[src/rtl/prng_arbiter.sv]
// rtl/prng_arbiter.sv - round-robin random byte server around a shared LCG
// One LCG step per grant or warm-up cycle, so no two consumers ever see the same draw.
module prng_arbiter #(
    parameter int              N      = 32,
    parameter longint unsigned A      = 1103515245,
    parameter longint unsigned C      = 12345,
    parameter int              NREQ   = 4,
    parameter int              OUT_W  = 8,
    parameter int              WARMUP = 16
) (
    input  logic              clk50M,
    input  logic              rst,
    input  logic [NREQ-1:0]   req,
    output logic [NREQ-1:0]   ack,
    output logic [OUT_W-1:0]  rand_out,
    input  logic              seed_load,
    input  logic [N-1:0]      seed,
    output logic              busy
);

    localparam int PW  = (NREQ > 1) ? $clog2(NREQ) : 1;
    localparam int WCW = (WARMUP > 1) ? $clog2(WARMUP) : 1;
    localparam logic [N-1:0]   A_L       = N'(A);
    localparam logic [N-1:0]   C_L       = N'(C);
    localparam logic [WCW-1:0] WARM_LAST = WCW'((WARMUP > 0) ? WARMUP - 1 : 0);
    localparam logic [PW-1:0]  LAST_REQ  = PW'(NREQ - 1);

    typedef enum logic {ST_WARM, ST_SERVE} fsm_e;
    localparam fsm_e START_ST = (WARMUP == 0) ? ST_SERVE : ST_WARM;

    fsm_e              fsm_q, fsm_d;
    logic [N-1:0]      state_q, state_d;
    logic [PW-1:0]     rr_ptr_q, rr_ptr_d;
    logic [NREQ-1:0]   ack_q, ack_d;
    logic [OUT_W-1:0]  rand_q, rand_d;
    logic [WCW-1:0]    warm_cnt_q, warm_cnt_d;

    logic [N-1:0]      lcg_next;
    logic [NREQ-1:0]   eligible;
    logic              found;
    logic [PW-1:0]     winner;
    logic [PW-1:0]     idx;

    assign lcg_next = A_L * state_q + C_L;

    // Requesters acked last cycle are masked so a held req cannot take back-to-back grants.
    always_comb begin
        eligible = req & ~ack_q;
        found    = 1'b0;
        winner   = '0;
        idx      = '0;
        for (int i = 0; i < NREQ; i++) begin
            idx = PW'((int'(rr_ptr_q) + i) % NREQ);
            if (!found && eligible[idx]) begin
                found  = 1'b1;
                winner = idx;
            end
        end
    end

    always_ff @(posedge clk50M) begin
        if (rst) begin
            fsm_q      <= START_ST;
            state_q    <= N'(1);
            rr_ptr_q   <= '0;
            ack_q      <= '0;
            rand_q     <= '0;
            warm_cnt_q <= '0;
        end else begin
            fsm_q      <= fsm_d;
            state_q    <= state_d;
            rr_ptr_q   <= rr_ptr_d;
            ack_q      <= ack_d;
            rand_q     <= rand_d;
            warm_cnt_q <= warm_cnt_d;
        end
    end

    always_comb begin
        fsm_d = fsm_q;
        if (seed_load) begin
            fsm_d = START_ST;
        end else if (fsm_q == ST_WARM && warm_cnt_q == WARM_LAST) begin
            fsm_d = ST_SERVE;
        end
    end

    // A reseed overrides any grant this cycle; the losing request simply stays pending.
    always_comb begin
        state_d    = state_q;
        rr_ptr_d   = rr_ptr_q;
        ack_d      = '0;
        rand_d     = rand_q;
        warm_cnt_d = warm_cnt_q;
        if (seed_load) begin
            state_d    = seed;
            warm_cnt_d = '0;
        end else if (fsm_q == ST_WARM) begin
            state_d    = lcg_next;
            warm_cnt_d = (warm_cnt_q == WARM_LAST) ? '0 : warm_cnt_q + 1'b1;
        end else if (found) begin
            ack_d    = NREQ'(1) << winner;
            rand_d   = state_q[N-1 -: OUT_W];
            state_d  = lcg_next;
            rr_ptr_d = (winner == LAST_REQ) ? '0 : winner + 1'b1;
        end
    end

    assign ack      = ack_q;
    assign rand_out = rand_q;
    assign busy     = (fsm_q == ST_WARM);

endmodule

[config.mk]
export PLATFORM = ihp-sg13g2
export DESIGN_NAME = prng_arbiter
export DESIGN_NICKNAME = d
export VERILOG_FILES = /design/src/rtl/prng_arbiter.sv
export SDC_FILE = /design/constraint.sdc
export NUM_CORES = 1
export LEC_CHECK = 0
export ABC_CLOCK_PERIOD_IN_PS = 3600
export CORE_ASPECT_RATIO = 1.75
export CORE_UTILIZATION = 62
export CTS_CLUSTER_DIAMETER = 100
export CTS_CLUSTER_SIZE = 7
export DETAILED_ROUTE_END_ITERATION = 7
export DONT_BUFFER_PORTS = 1
export HOLD_SLACK_MARGIN = 0.15
export PLACE_DENSITY_LB_ADDON = 0.3
export SLEW_MARGIN = 20
export SYNTH_ARGS = -nofsm -noshare
export SYNTH_HDL_FRONTEND = slang
export SYNTH_SLANG_ARGS = --single-unit
[constraint.sdc]
create_clock -name clk50M -period 3.6 [get_ports clk50M]
set_input_delay 0.54 -clock clk50M [delete_from_list [all_inputs] [get_ports clk50M]]
set_output_delay 0.54 -clock clk50M [all_outputs]
set_load 0.03 [all_outputs]
# Word-level counts from Yosys, hierarchy flattened
# Cells that the tools add are included.
dict set report word_totals {
  in_bits 39
  output_inout_bits 13
  elab_cells 57
  regBits 51
}
dict set report classes {
  n_eq_ne 3
  reduce_logical 10
  multipliers 1
  bitwise_logic 5
  muxes 21
  n_shift 1
  n_addsub 6
  magnitude_cmp 4
}
# cell count
set ops {}
lappend ops {{$mux 32} 3}
lappend ops {{$add 32x14->32 const B} 1}
lappend ops {{$mul 31x32->32 const A} 1}
lappend ops {{$lt 2x3->1 const B} 4}
lappend ops {{$mux 2} 5}
lappend ops {{$bmux 1 s2} 4}
lappend ops {{$mux 1} 8}
lappend ops {{$add 2x1->2 const B} 2}
lappend ops {{$add 2x2->2 const B} 2}
lappend ops {{$add 4x1->4 const B} 1}
lappend ops {{$and 4x4->4} 1}
lappend ops {{$eq 4x4->1 const B} 1}
lappend ops {{$logic_and 1x1->1} 4}
lappend ops {{$mux 4} 1}
lappend ops {{$not 4->4} 1}
lappend ops {{$reduce_or 4->1} 1}
lappend ops {{$shl 1x2->4 const A} 1}
lappend ops {{$logic_not 1->1} 3}
lappend ops {{$ne 3x2->1 const B} 1}
lappend ops {{$not 1->1} 3}
lappend ops {{$reduce_and 3->1} 1}
lappend ops {{$eq 2x2->1 const B} 1}
lappend ops {{$reduce_or 2->1} 1}

# Logic depth before layout (Yosys ltp)
# Gate-level depths: netlist of run 1.
dict set report logic_depth {
  depth_word 17
  depth_mapped 33
}

# Worst setup path after synthesis of run 1
# No wires, ideal clock.
dict set report synth_timing {
  kind {flip-flop to flip-flop}
  from {register state_q[7]}
  to {register state_q[28]}
  stages_incl_launch_ff 32
  t_arrival_ps 3578
  setup_slack_ps -104
  setup_time_ps 126
  path_buffers 7
  required_time_ps 3474
  path_cell_list {dfrbpq_1 > buf_8 > nor2b_1 > buf_2 > nand2b_1 > nand3b_1 > buf_4 > and2_1 > buf_8 > a221oi_1 > xnor2_1 > nand3_1 > a221oi_1 > o21ai_1 > and2_1 > o21ai_1 > buf_4 > nand3_1 > a221oi_1 > a21o_1 > buf_4 > a21o_1 > a21oi_2 > o21ai_1 > buf_4 > a221oi_1 > nor4_2 > a21oi_1 > o21ai_1 > xnor2_1 > o21ai_1 > a21oi_2}
}
dict set report synth_via {
  elab_chain_cells 5
}
# element line_no
set synth_rtl {}
lappend synth_rtl {{from (decl)} 32} ;# logic [N-1:0] state_q, state_d;
lappend synth_rtl {{from (signal assigned)} 71} ;# state_q <= state_d;
lappend synth_rtl {{$mul 31x32->32 (*)} 44} ;# assign lcg_next = A_L * state_q + C_L;
lappend synth_rtl {{$add 32x14->32 (*)} 44}
lappend synth_rtl {{$mux 32} 101} ;# end else if (found) begin
lappend synth_rtl {{$mux 32 (*)} 98} ;# end else if (fsm_q == ST_WARM) begin
lappend synth_rtl {{$mux 32 (*)} 95} ;# if (seed_load) begin
# Mark *: on every way between the ends. The rest lies on a longest branch, timed or not. The select of a mux whose other input is x is not followed.
# A chain may end at the register's enable or synchronous reset.

# Worst setup path after layout of run 1
dict set report layout_timing {
  from {register state_q[3]}
  to {register state_q[31]}
}
# The elaborated chain is that of the path after synthesis.

==> results of run 1 <==
==> flip-flops by register name, indices dropped and copies added, names as in the netlist <==
register / flops
state_q: 32
rand_out: 8
ack: 4
warm_cnt_q: 4
rr_ptr_q: 2
fsm_q: 1
==> critical path: cells and delay by family, from the launching register on <==
family | cells | cell delay (ns)
AOI/OAI and AO/OA | 18 | 2.50
and+or+nand+nor | 6 | 0.90
buffers and inverters | 5 | 0.58
DFF | 1 | 0.25
==> what timing repair did <==
| item | in CTS | in global routing |
|---|---|---|
| resized for setup | 68 | 37 |
| endpoints found under the setup margin | 14 | 17 |
| setup buffers | 46 | 27 |
| pin swaps | 71 | 61 |
==> per-layer routing <==
layer / part of all wire [%] / wire [um] / vias up / GRT usage [%]
Metal5: 0.21 / 214 / - / 0
Metal4: 26 / 26100 / 63 / 11.2
Metal3: 30 / 29900 / 2585 / 19.3
Metal2: 44 / 44100 / 11010 / 51.9
Metal1: - / - / 11497 / -
==> kinds of logic after synthesis <==
group | synth area share, %
AOI/OAI and AO/OA | 25.7
xor gates and xnor gates | 20.7
buffers and inverters | 11.1
DFF | 8.11
muxes | 2.06
other | 0.0235
and+or+nand+nor | 32.3
==> worst min-delay path by stage <==
stage / start / endpoint / slack [ns] / cells after the start
floorplan: warm_cnt_q[0] / warm_cnt_q[0] / 0.29 / 2
global placement: warm_cnt_q[0] / warm_cnt_q[0] / 0.30 / 2
detailed placement: state_q[22] / state_q[22] / 0.32 / 2
CTS: state_q[22] / state_q[22] / 0.33 / 2
global route: warm_cnt_q[3] / warm_cnt_q[3] / 0.36 / 2
finish: state_q[22] / state_q[22] / 0.34 / 2
==> area by class of cell <==
class,count,area share (%)
multi-input combinational,2422,65.5
timing repair buffer,1179,24.9
sequential,51,6.52
clock buffer,9,1.06
inverter,70,1.01
tie,51,0.962
clock inverter,5,0.0707
==> cell usage in the layout, fill, tap and decap left out, types with 8 or more instances in the layout <==
master / netlist / routed
nand2b_1: 106 / 104
nor2b_1: 93 / 85
nand4_1: 17 / 17
and3_1: 20 / 20
nand3_1: 97 / 97
a21oi_2: 7 / 26
buf_2: 51 / 142
nor3_1: 74 / 70
o21ai_1: 295 / 295
buf_1: 221 / 981
buf_8: 22 / 30
a21o_1: 87 / 86
a21oi_1: 252 / 233
dfrbpq_1: 51 / 45
xnor2_1: 351 / 351
nor2_2: 1 / 8
a221oi_1: 68 / 68
xor2_1: 89 / 89
tiehi: 1 / 51
inv_1: 67 / 70
nor2_1: 250 / 243
nand2_2: 3 / 11
or3_1: 22 / 22
mux2_1: 35 / 35
nand3b_1: 26 / 26
buf_16: 2 / 12
and2_1: 73 / 73
or2_1: 37 / 37
nor2b_2: 3 / 11
nor4_1: 15 / 11
buf_4: 24 / 23
a22oi_1: 72 / 72
nand2_1: 317 / 309
==> per-stage QoR <==
stage	setup slack, ns	area [um2]
after global routing	-1.05	38500
after CTS	-0.572	38100
final	-0.751	38500
after detailed placement	-0.953	37000
after floorplan	-0.0866	31200
after global placement	-0.816	37000
==> reports/results.tsv, run 1 <==
metric	value	unit
Routed WL	100	mm
clock transition at the registers of the reported paths	0.03	ns
Residual DRC	0	
# Taps	0	
antenna cells	0	
Setup crit end	state_q[31]	
Finish-stage setup viols	14	
Nets	3823	
Setup crit end kind	flop	
synthesis-stage register bit count	51	
CP most frequent cell	o21ai_1	
share of the synthesized area in the top cell type	16.5	%
Die H	330	um
post-synth top area cell	xnor2_1	
vias in the first global route	21555	
CTS max path bufs	2	
RR Startpoint	state_q[3]	
HPWL after DPL	82.5	mm
cell count of the worst reg-to-reg path	29	
Die Area	67200	um2
max-fanout violation count	0	
non-filler cells, final	3787	
RSZ-0062 raised after global routing	true	
Mapped Cells	2864	
relative slew slack	80.2	%
drt via density	6.64	
core region area	48900	um2
row cnt	77	
Die X	204	um
Fin. Hold Viols	0	
min cycle time layout	4.35	ns
Post-Syn Area	30800	um2
gr ovfl total	0	
Clock Root Buffer	buf_16	
clock sinks	51	
via count	25155	
hold_ws	0.337	ns
sequential element share of the synthesized area	8.11	%
Critical-path top delay cell	dfrbpq_2	
Max-cap violations	0	
Slew Viols, Final	0	
initial antenna violation count	0	
Crit Path Max Fanout	8	
reg2reg end	state_q[31]	
fin crit share	121	%
synth-to-layout area growth	24.8	%
DRT iter0 DRCs	3147	
clk_skew	0.00593	ns
Placed Cells	3703	
Num CTS Buffers	9	
Setup TNS Final	-7.35	ns
status	finished, violations left	
port bufs	0	
violated checks	negative setup slack	
largest cells by area after synthesis	xnor2_1 (17%), o21ai_1 (8.7%), dfrbpq_1 (8.1%), nand2_1 (7.5%), a21oi_1 (7.4%)	
first-pass GRT wire length	149	mm
initial core utilization	63.0	%
synth unique cells	38	
# hold bufs at CTS	0	
count leader, synth	xnor2_1	
Syn. warnings	1	
CP Class	reg2reg	
worst-margin pin slew	0.495	ns
commonest cells in the netlist	xnor2_1 (351), nand2_1 (317), o21ai_1 (295), a21oi_1 (252), nor2_1 (250)	
most common flop cell mapped by yosys	dfrbpq_1	
I/O Pins	52	
largest net degree at the start of global routing	62	
CTS tree	done	
crit path from	state_q[3]	
Worst path max stage delay	0.25	ns
setup ws final	-0.751	ns
Routed WL per cell	26.5	um
H-Tree Depth	3	
min-delay worst type	reg2reg	
Startpoint Class	flop	
Clk Latency, worst-skew pair	0.18	ns
TritonRoute pass-1 iters	5	
Fillers	2156	
Post-Syn Area per Cell	10.8	um2
RD Place Congestion	0.625	
FF+latch area	2510	um2
gr usage total	19.2	%
area of the multi-input gates	25200	um2
Req. time, crit path	3.66	ns
Routed Antenna Nets	0	
worst reg2reg setup slack	-0.75	ns
share of cells above drive strength 1	7.60	%
Util after Layout	78.7	%
Worst Path Arrival	4.41	ns
Fmax achieved	0.230	GHz
Power of run 1 is not shown: default switching activity piles up to over one toggle a cycle in this logic, so the estimate is an artifact.
==> inputs of run 2 (changes only) <==
- ABC_CLOCK_PERIOD_IN_PS: 3600 -> 5380
- CORE_UTILIZATION: 62 -> 65
- clock period: 3.6 -> 5.38 ns (I/O delays scaled with it)
==> run 2 against run 1 <==
Final area down 21%. Via count down 18%. Largest cell class unchanged. The run now ends clean. Critical path depth up 1.
==> reports/results.tsv, run 2 (synthesized netlist as in run 1, its figures left out) <==
metric	value	unit
Crit Path Max Fanout	8	
fin crit share	94.1	%
gr usage total	16.6	%
min cycle time layout	5.06	ns
Routed WL per cell	29.1	um
share of cells above drive strength 1	1.49	%
HPWL after DPL	69.7	mm
largest net degree at the start of global routing	62	
largest register by flop count	state_q	
Finish-stage setup viols	0	
drt via density	7.32	
Worst Path Arrival	5.11	ns
port bufs	0	
gr ovfl total	0	
status	finished clean	
Slew Viols, Final	0	
Nets	2862	
Routed WL	82.3	mm
Fillers	2629	
vias in the first global route	17617	
Critical-path top delay cell	nand3b_1	
Fmax achieved	0.198	GHz
H-Tree Depth	3	
clock sinks	51	
Clk Latency, worst-skew pair	0.18	ns
Clock Root Buffer	buf_16	
non-filler cells, final	2826	
relative slew slack	79.2	%
min-delay worst type	reg2reg	
I/O Pins	52	
Num CTS Buffers	9	
Req. time, crit path	5.43	ns
via count	20697	
CP Class	reg2reg	
TritonRoute pass-1 iters	5	
worst-margin pin slew	0.521	ns
Die H	323	um
core region area	46500	um2
first-pass GRT wire length	123	mm
RD Place Congestion	0.639	
antenna cells	0	
Routed Antenna Nets	0	
Residual DRC	0	
Die Area	64500	um2
# Taps	0	
Setup crit end kind	flop	
initial core utilization	66.2	%
row cnt	75	
CTS max path bufs	2	
Die X	200	um
Fin. Hold Viols	0	
DRT iter0 DRCs	2402	
Placed Cells	2802	
clock transition at the registers of the reported paths	0.03	ns
Max-cap violations	0	
clk_skew	0.00661	ns
max-fanout violation count	0	
initial antenna violation count	0	
synth-to-layout area growth	-1.98	%
most frequent cells in the layout	xnor2_1 (351), nand2_1 (317), o21ai_1 (295)	
Startpoint Class	flop	
CP most frequent cell	o21ai_1	
max reg flops	32	
Worst path max stage delay	0.25	ns
commonest non-fill, non-tap cell in the layout	xnor2_1	
CTS tree	done	
[run 2: routing by layer]
layer / GRT usage (%) / wire (um) / part of all wire, %
Metal5: 0 / 156 / 0.19
Metal2: 44.0 / 37300 / 45
Metal4: 7.25 / 18300 / 22
Metal3: 18.4 / 26600 / 32
[run 2: final cells by class]
class	count	area [um2]	area share [%]
clock inverter	5	27.2	0.0901
multi-input combinational	2422	24900	82.5
timing repair buffer	218	1600	5.30
tie	51	370	1.22
clock buffer	9	408	1.35
sequential	51	2500	8.27
inverter	70	386	1.28
[run 2: metrics by stage]
stage	setup TNS [ns]	setup slack, ns	hold WS, ns	utilization (%)	instance area, um2
6_report	0	0.319	0.322	64.9	30200
5_1_grt	-0.00137	-0.00137	0.344	64.9	30200
4_1_cts	0	0.292	0.312	64.7	30100
3_5_place_dp	0	0.303	0.310	63.8	29700
3_3_place_gp	0	0.424	0.301	63.8	29700
2_1_floorplan	0	1.68	0.286	-	31200
[run 2: final timing paths]
check | from | endpoint | slack [ns] | cells after the start
setup reg to reg | state_q[7] | state_q[31] | 0.32 | 30
hold reg to reg | warm_cnt_q[3] | fsm_q | 0.32 | 2
setup / recovery | state_q[7] | state_q[31] | 0.32 | 30
hold / removal | warm_cnt_q[3] | fsm_q | 0.32 | 2
[run 2: critical path, delay by kind of cell, from the launching register on]
kind | cells | cell delay, ns
flip-flops | 1 | 0.23
XOR/XNOR | 3 | 0.55
AO/OA/AOI/OAI | 13 | 1.76
buffers and inverters | 6 | 0.98
AND/OR/NAND/NOR | 8 | 1.40
[run 2: timing repair]
action | in CTS | in global routing
setup buffers | 0 | 10
hold buffers | 0 | 0
endpoints found under the setup margin | 0 | 7
gates resized for setup | 0 | 2
Power of run 2 is left out for the same reason.
==> inputs of run 3 (changes only) <==
--- a/config.mk
+++ b/config.mk
@@ -6,5 +6,4 @@
 export NUM_CORES = 1
 export LEC_CHECK = 0
-export ABC_CLOCK_PERIOD_IN_PS = 5380
 export CORE_ASPECT_RATIO = 1.75
 export CORE_UTILIZATION = 65
==> constraint.sdc (replaced) <==
create_clock -name clk50M -period 5.38 [get_ports clk50M]
set_input_delay 0.538 -clock clk50M [delete_from_list [all_inputs] [get_ports clk50M]]
set_output_delay 0.538 -clock clk50M [all_outputs]
set_load 0.03 [all_outputs]
==> run 3 against run 2 <==
Die area stayed put. Maximum frequency is 0.24% lower. Clock skew is 0.00086 ns lower. Count of clock-buffer cells in the layout stayed put. Setup slack worse by 0.012 ns. Register-to-register slack hardly changed. Routed wire length hardly changed. Cell count is 0.25% lower. Flip-flop and latch count stayed put. Critical endpoint is now state_q[28]. Highest routed layer unchanged.
==> reports/results.tsv, run 3 (synthesized netlist as in run 1, its figures left out) <==
metric	value	unit
max reg flops	32	
Slew Viols, Final	0	
setup ws final	0.307	ns
gr ovfl total	0	
largest net degree at the start of global routing	62	
Critical-path top delay cell	o21ai_1	
# hold bufs at CTS	0	
RSZ-0062 raised after global routing	false	
Fin. Hold Viols	0	
Startpoint Class	flop	
clk_skew	0.00575	ns
Worst path max stage delay	0.33	ns
CP Class	reg2reg	
pre-CTS setup slack	0.331	ns
status	finished clean	
Die X	200	um
Routed WL per cell	29.2	um
Die H	323	um
HPWL after DPL	69.6	mm
# Taps	0	
Fillers	2649	
Design Area, Final	30200	um2
Routed WL	82.4	mm
CTS tree	done	
Placed Cells	2800	
row cnt	75	
Max-cap violations	0	
commonest non-fill, non-tap cell in the layout	xnor2_1	
Setup crit end kind	flop	
Nets	2855	
share of cells above drive strength 1	1.38	%
Clock Root Buffer	buf_16	
max-fanout violation count	0	
Finish-stage setup viols	0	
Residual DRC	0	
synth-to-layout area growth	-2.15	%
most frequent cells in the layout	xnor2_1 (351), nand2_1 (317), o21ai_1 (295)	
initial core utilization	66.2	%
DRT iter0 DRCs	2194	
first-pass GRT wire length	124	mm
initial antenna violation count	0	
Clk Latency, worst-skew pair	0.18	ns
RD Place Congestion	0.658	
Fmax achieved	0.197	GHz
relative slew slack	67.0	%
largest register by flop count	state_q	
drt via density	7.36	
Setup TNS Final	0	ns
crit-path leading delay family	compound AO/OA/AOI/OAI gates	
Crit Path Max Fanout	8	
Req. time, crit path	5.43	ns
TritonRoute pass-1 iters	5	
port bufs	0	
vias in the first global route	17850	
Worst Path Arrival	5.13	ns
Routed Antenna Nets	0	
H-Tree Depth	3	
clock transition at the registers of the reported paths	0.03	ns
antenna cells	0	
Die Area	64500	um2
min cycle time layout	5.07	ns
worst-margin pin slew	0.827	ns
I/O Pins	52	
fin crit share	94.3	%
CTS max path bufs	2	
core region area	46500	um2
buffers and inverters on the worst path	5	
clock sinks	51	
via count	20747	
gr usage total	16.6	%
non-filler cells, final	2819	
Num CTS Buffers	9	
Post-DP Area	29700	um2
min-delay worst type	reg2reg	
run 3: cell count changes in the layout (fill, tap and decap cells not counted):
| cell | previous run | this run |
|---|---|---|
| buf_1 | 207 | 203 |
| buf_2 | 11 | 8 |
| nor3_1 | 73 | 74 |
| nor3_2 | 1 | 0 |
| nor4_1 | 15 | 14 |
| nor4_2 | 2 | 3 |
run 3: worst paths after layout:
check	from	endpoint	cells past startpoint	slack, ns
min reg2reg	warm_cnt_q[3]	fsm_q	2	0.31
max	state_q[7]	state_q[28]	29	0.31
max reg2reg	state_q[7]	state_q[28]	29	0.31
min	warm_cnt_q[3]	fsm_q	2	0.31
run 3: worst register-to-register path: cells and delay by family, from the launching register on:
| family | cells | stage delay (ns) |
|---|---|---|
| AO/OA/AOI/OAI | 16 | 2.51 |
| XOR/XNOR | 3 | 0.41 |
| buffers and inverters | 5 | 0.93 |
| flip-flops | 1 | 0.27 |
| AND/OR/NAND/NOR | 5 | 0.86 |
run 3: cell type report:
type	instances	area, um2	share of cell area, %
Clock inverter	5	27.2	0.0902
Sequential cell	51	2500	8.28
Multi-Input combinational cell	2422	24900	82.6
Inverter	70	386	1.28
Clock buffer	9	408	1.35
Timing Repair Buffer	211	1550	5.12
Tie cell	51	370	1.23
run 3: repair_timing:
action | 4_1_cts | 5_1_grt
setup buffers | 0 | 5
gates resized for setup | 0 | 2
setup endpoints to repair | 0 | 6
run 3: metal layers:
| layer | up-vias | part of all wire, % | track usage (%) | routed length [um] |
|---|---|---|---|---|
| Metal2 | 9401 | 46 | 44.0 | 37700 |
| Metal4 | 40 | 21 | 7.19 | 17600 |
| Metal5 | - | 0.24 | 0.0220 | 195 |
| Metal1 | 9528 | - | - | - |
| Metal3 | 1778 | 33 | 18.7 | 26900 |
run 3: through the flow:
| step | util (%) | hold WS (ns) |
|---|---|---|
| after floorplan | - | 0.286 |
| final | 64.8 | 0.312 |
| after global routing | 64.8 | 0.341 |
| after CTS | 64.7 | 0.311 |
| after detailed placement | 63.8 | 0.307 |
| after global placement | 63.8 | 0.300 |
Power of run 3 is left out for the same reason.
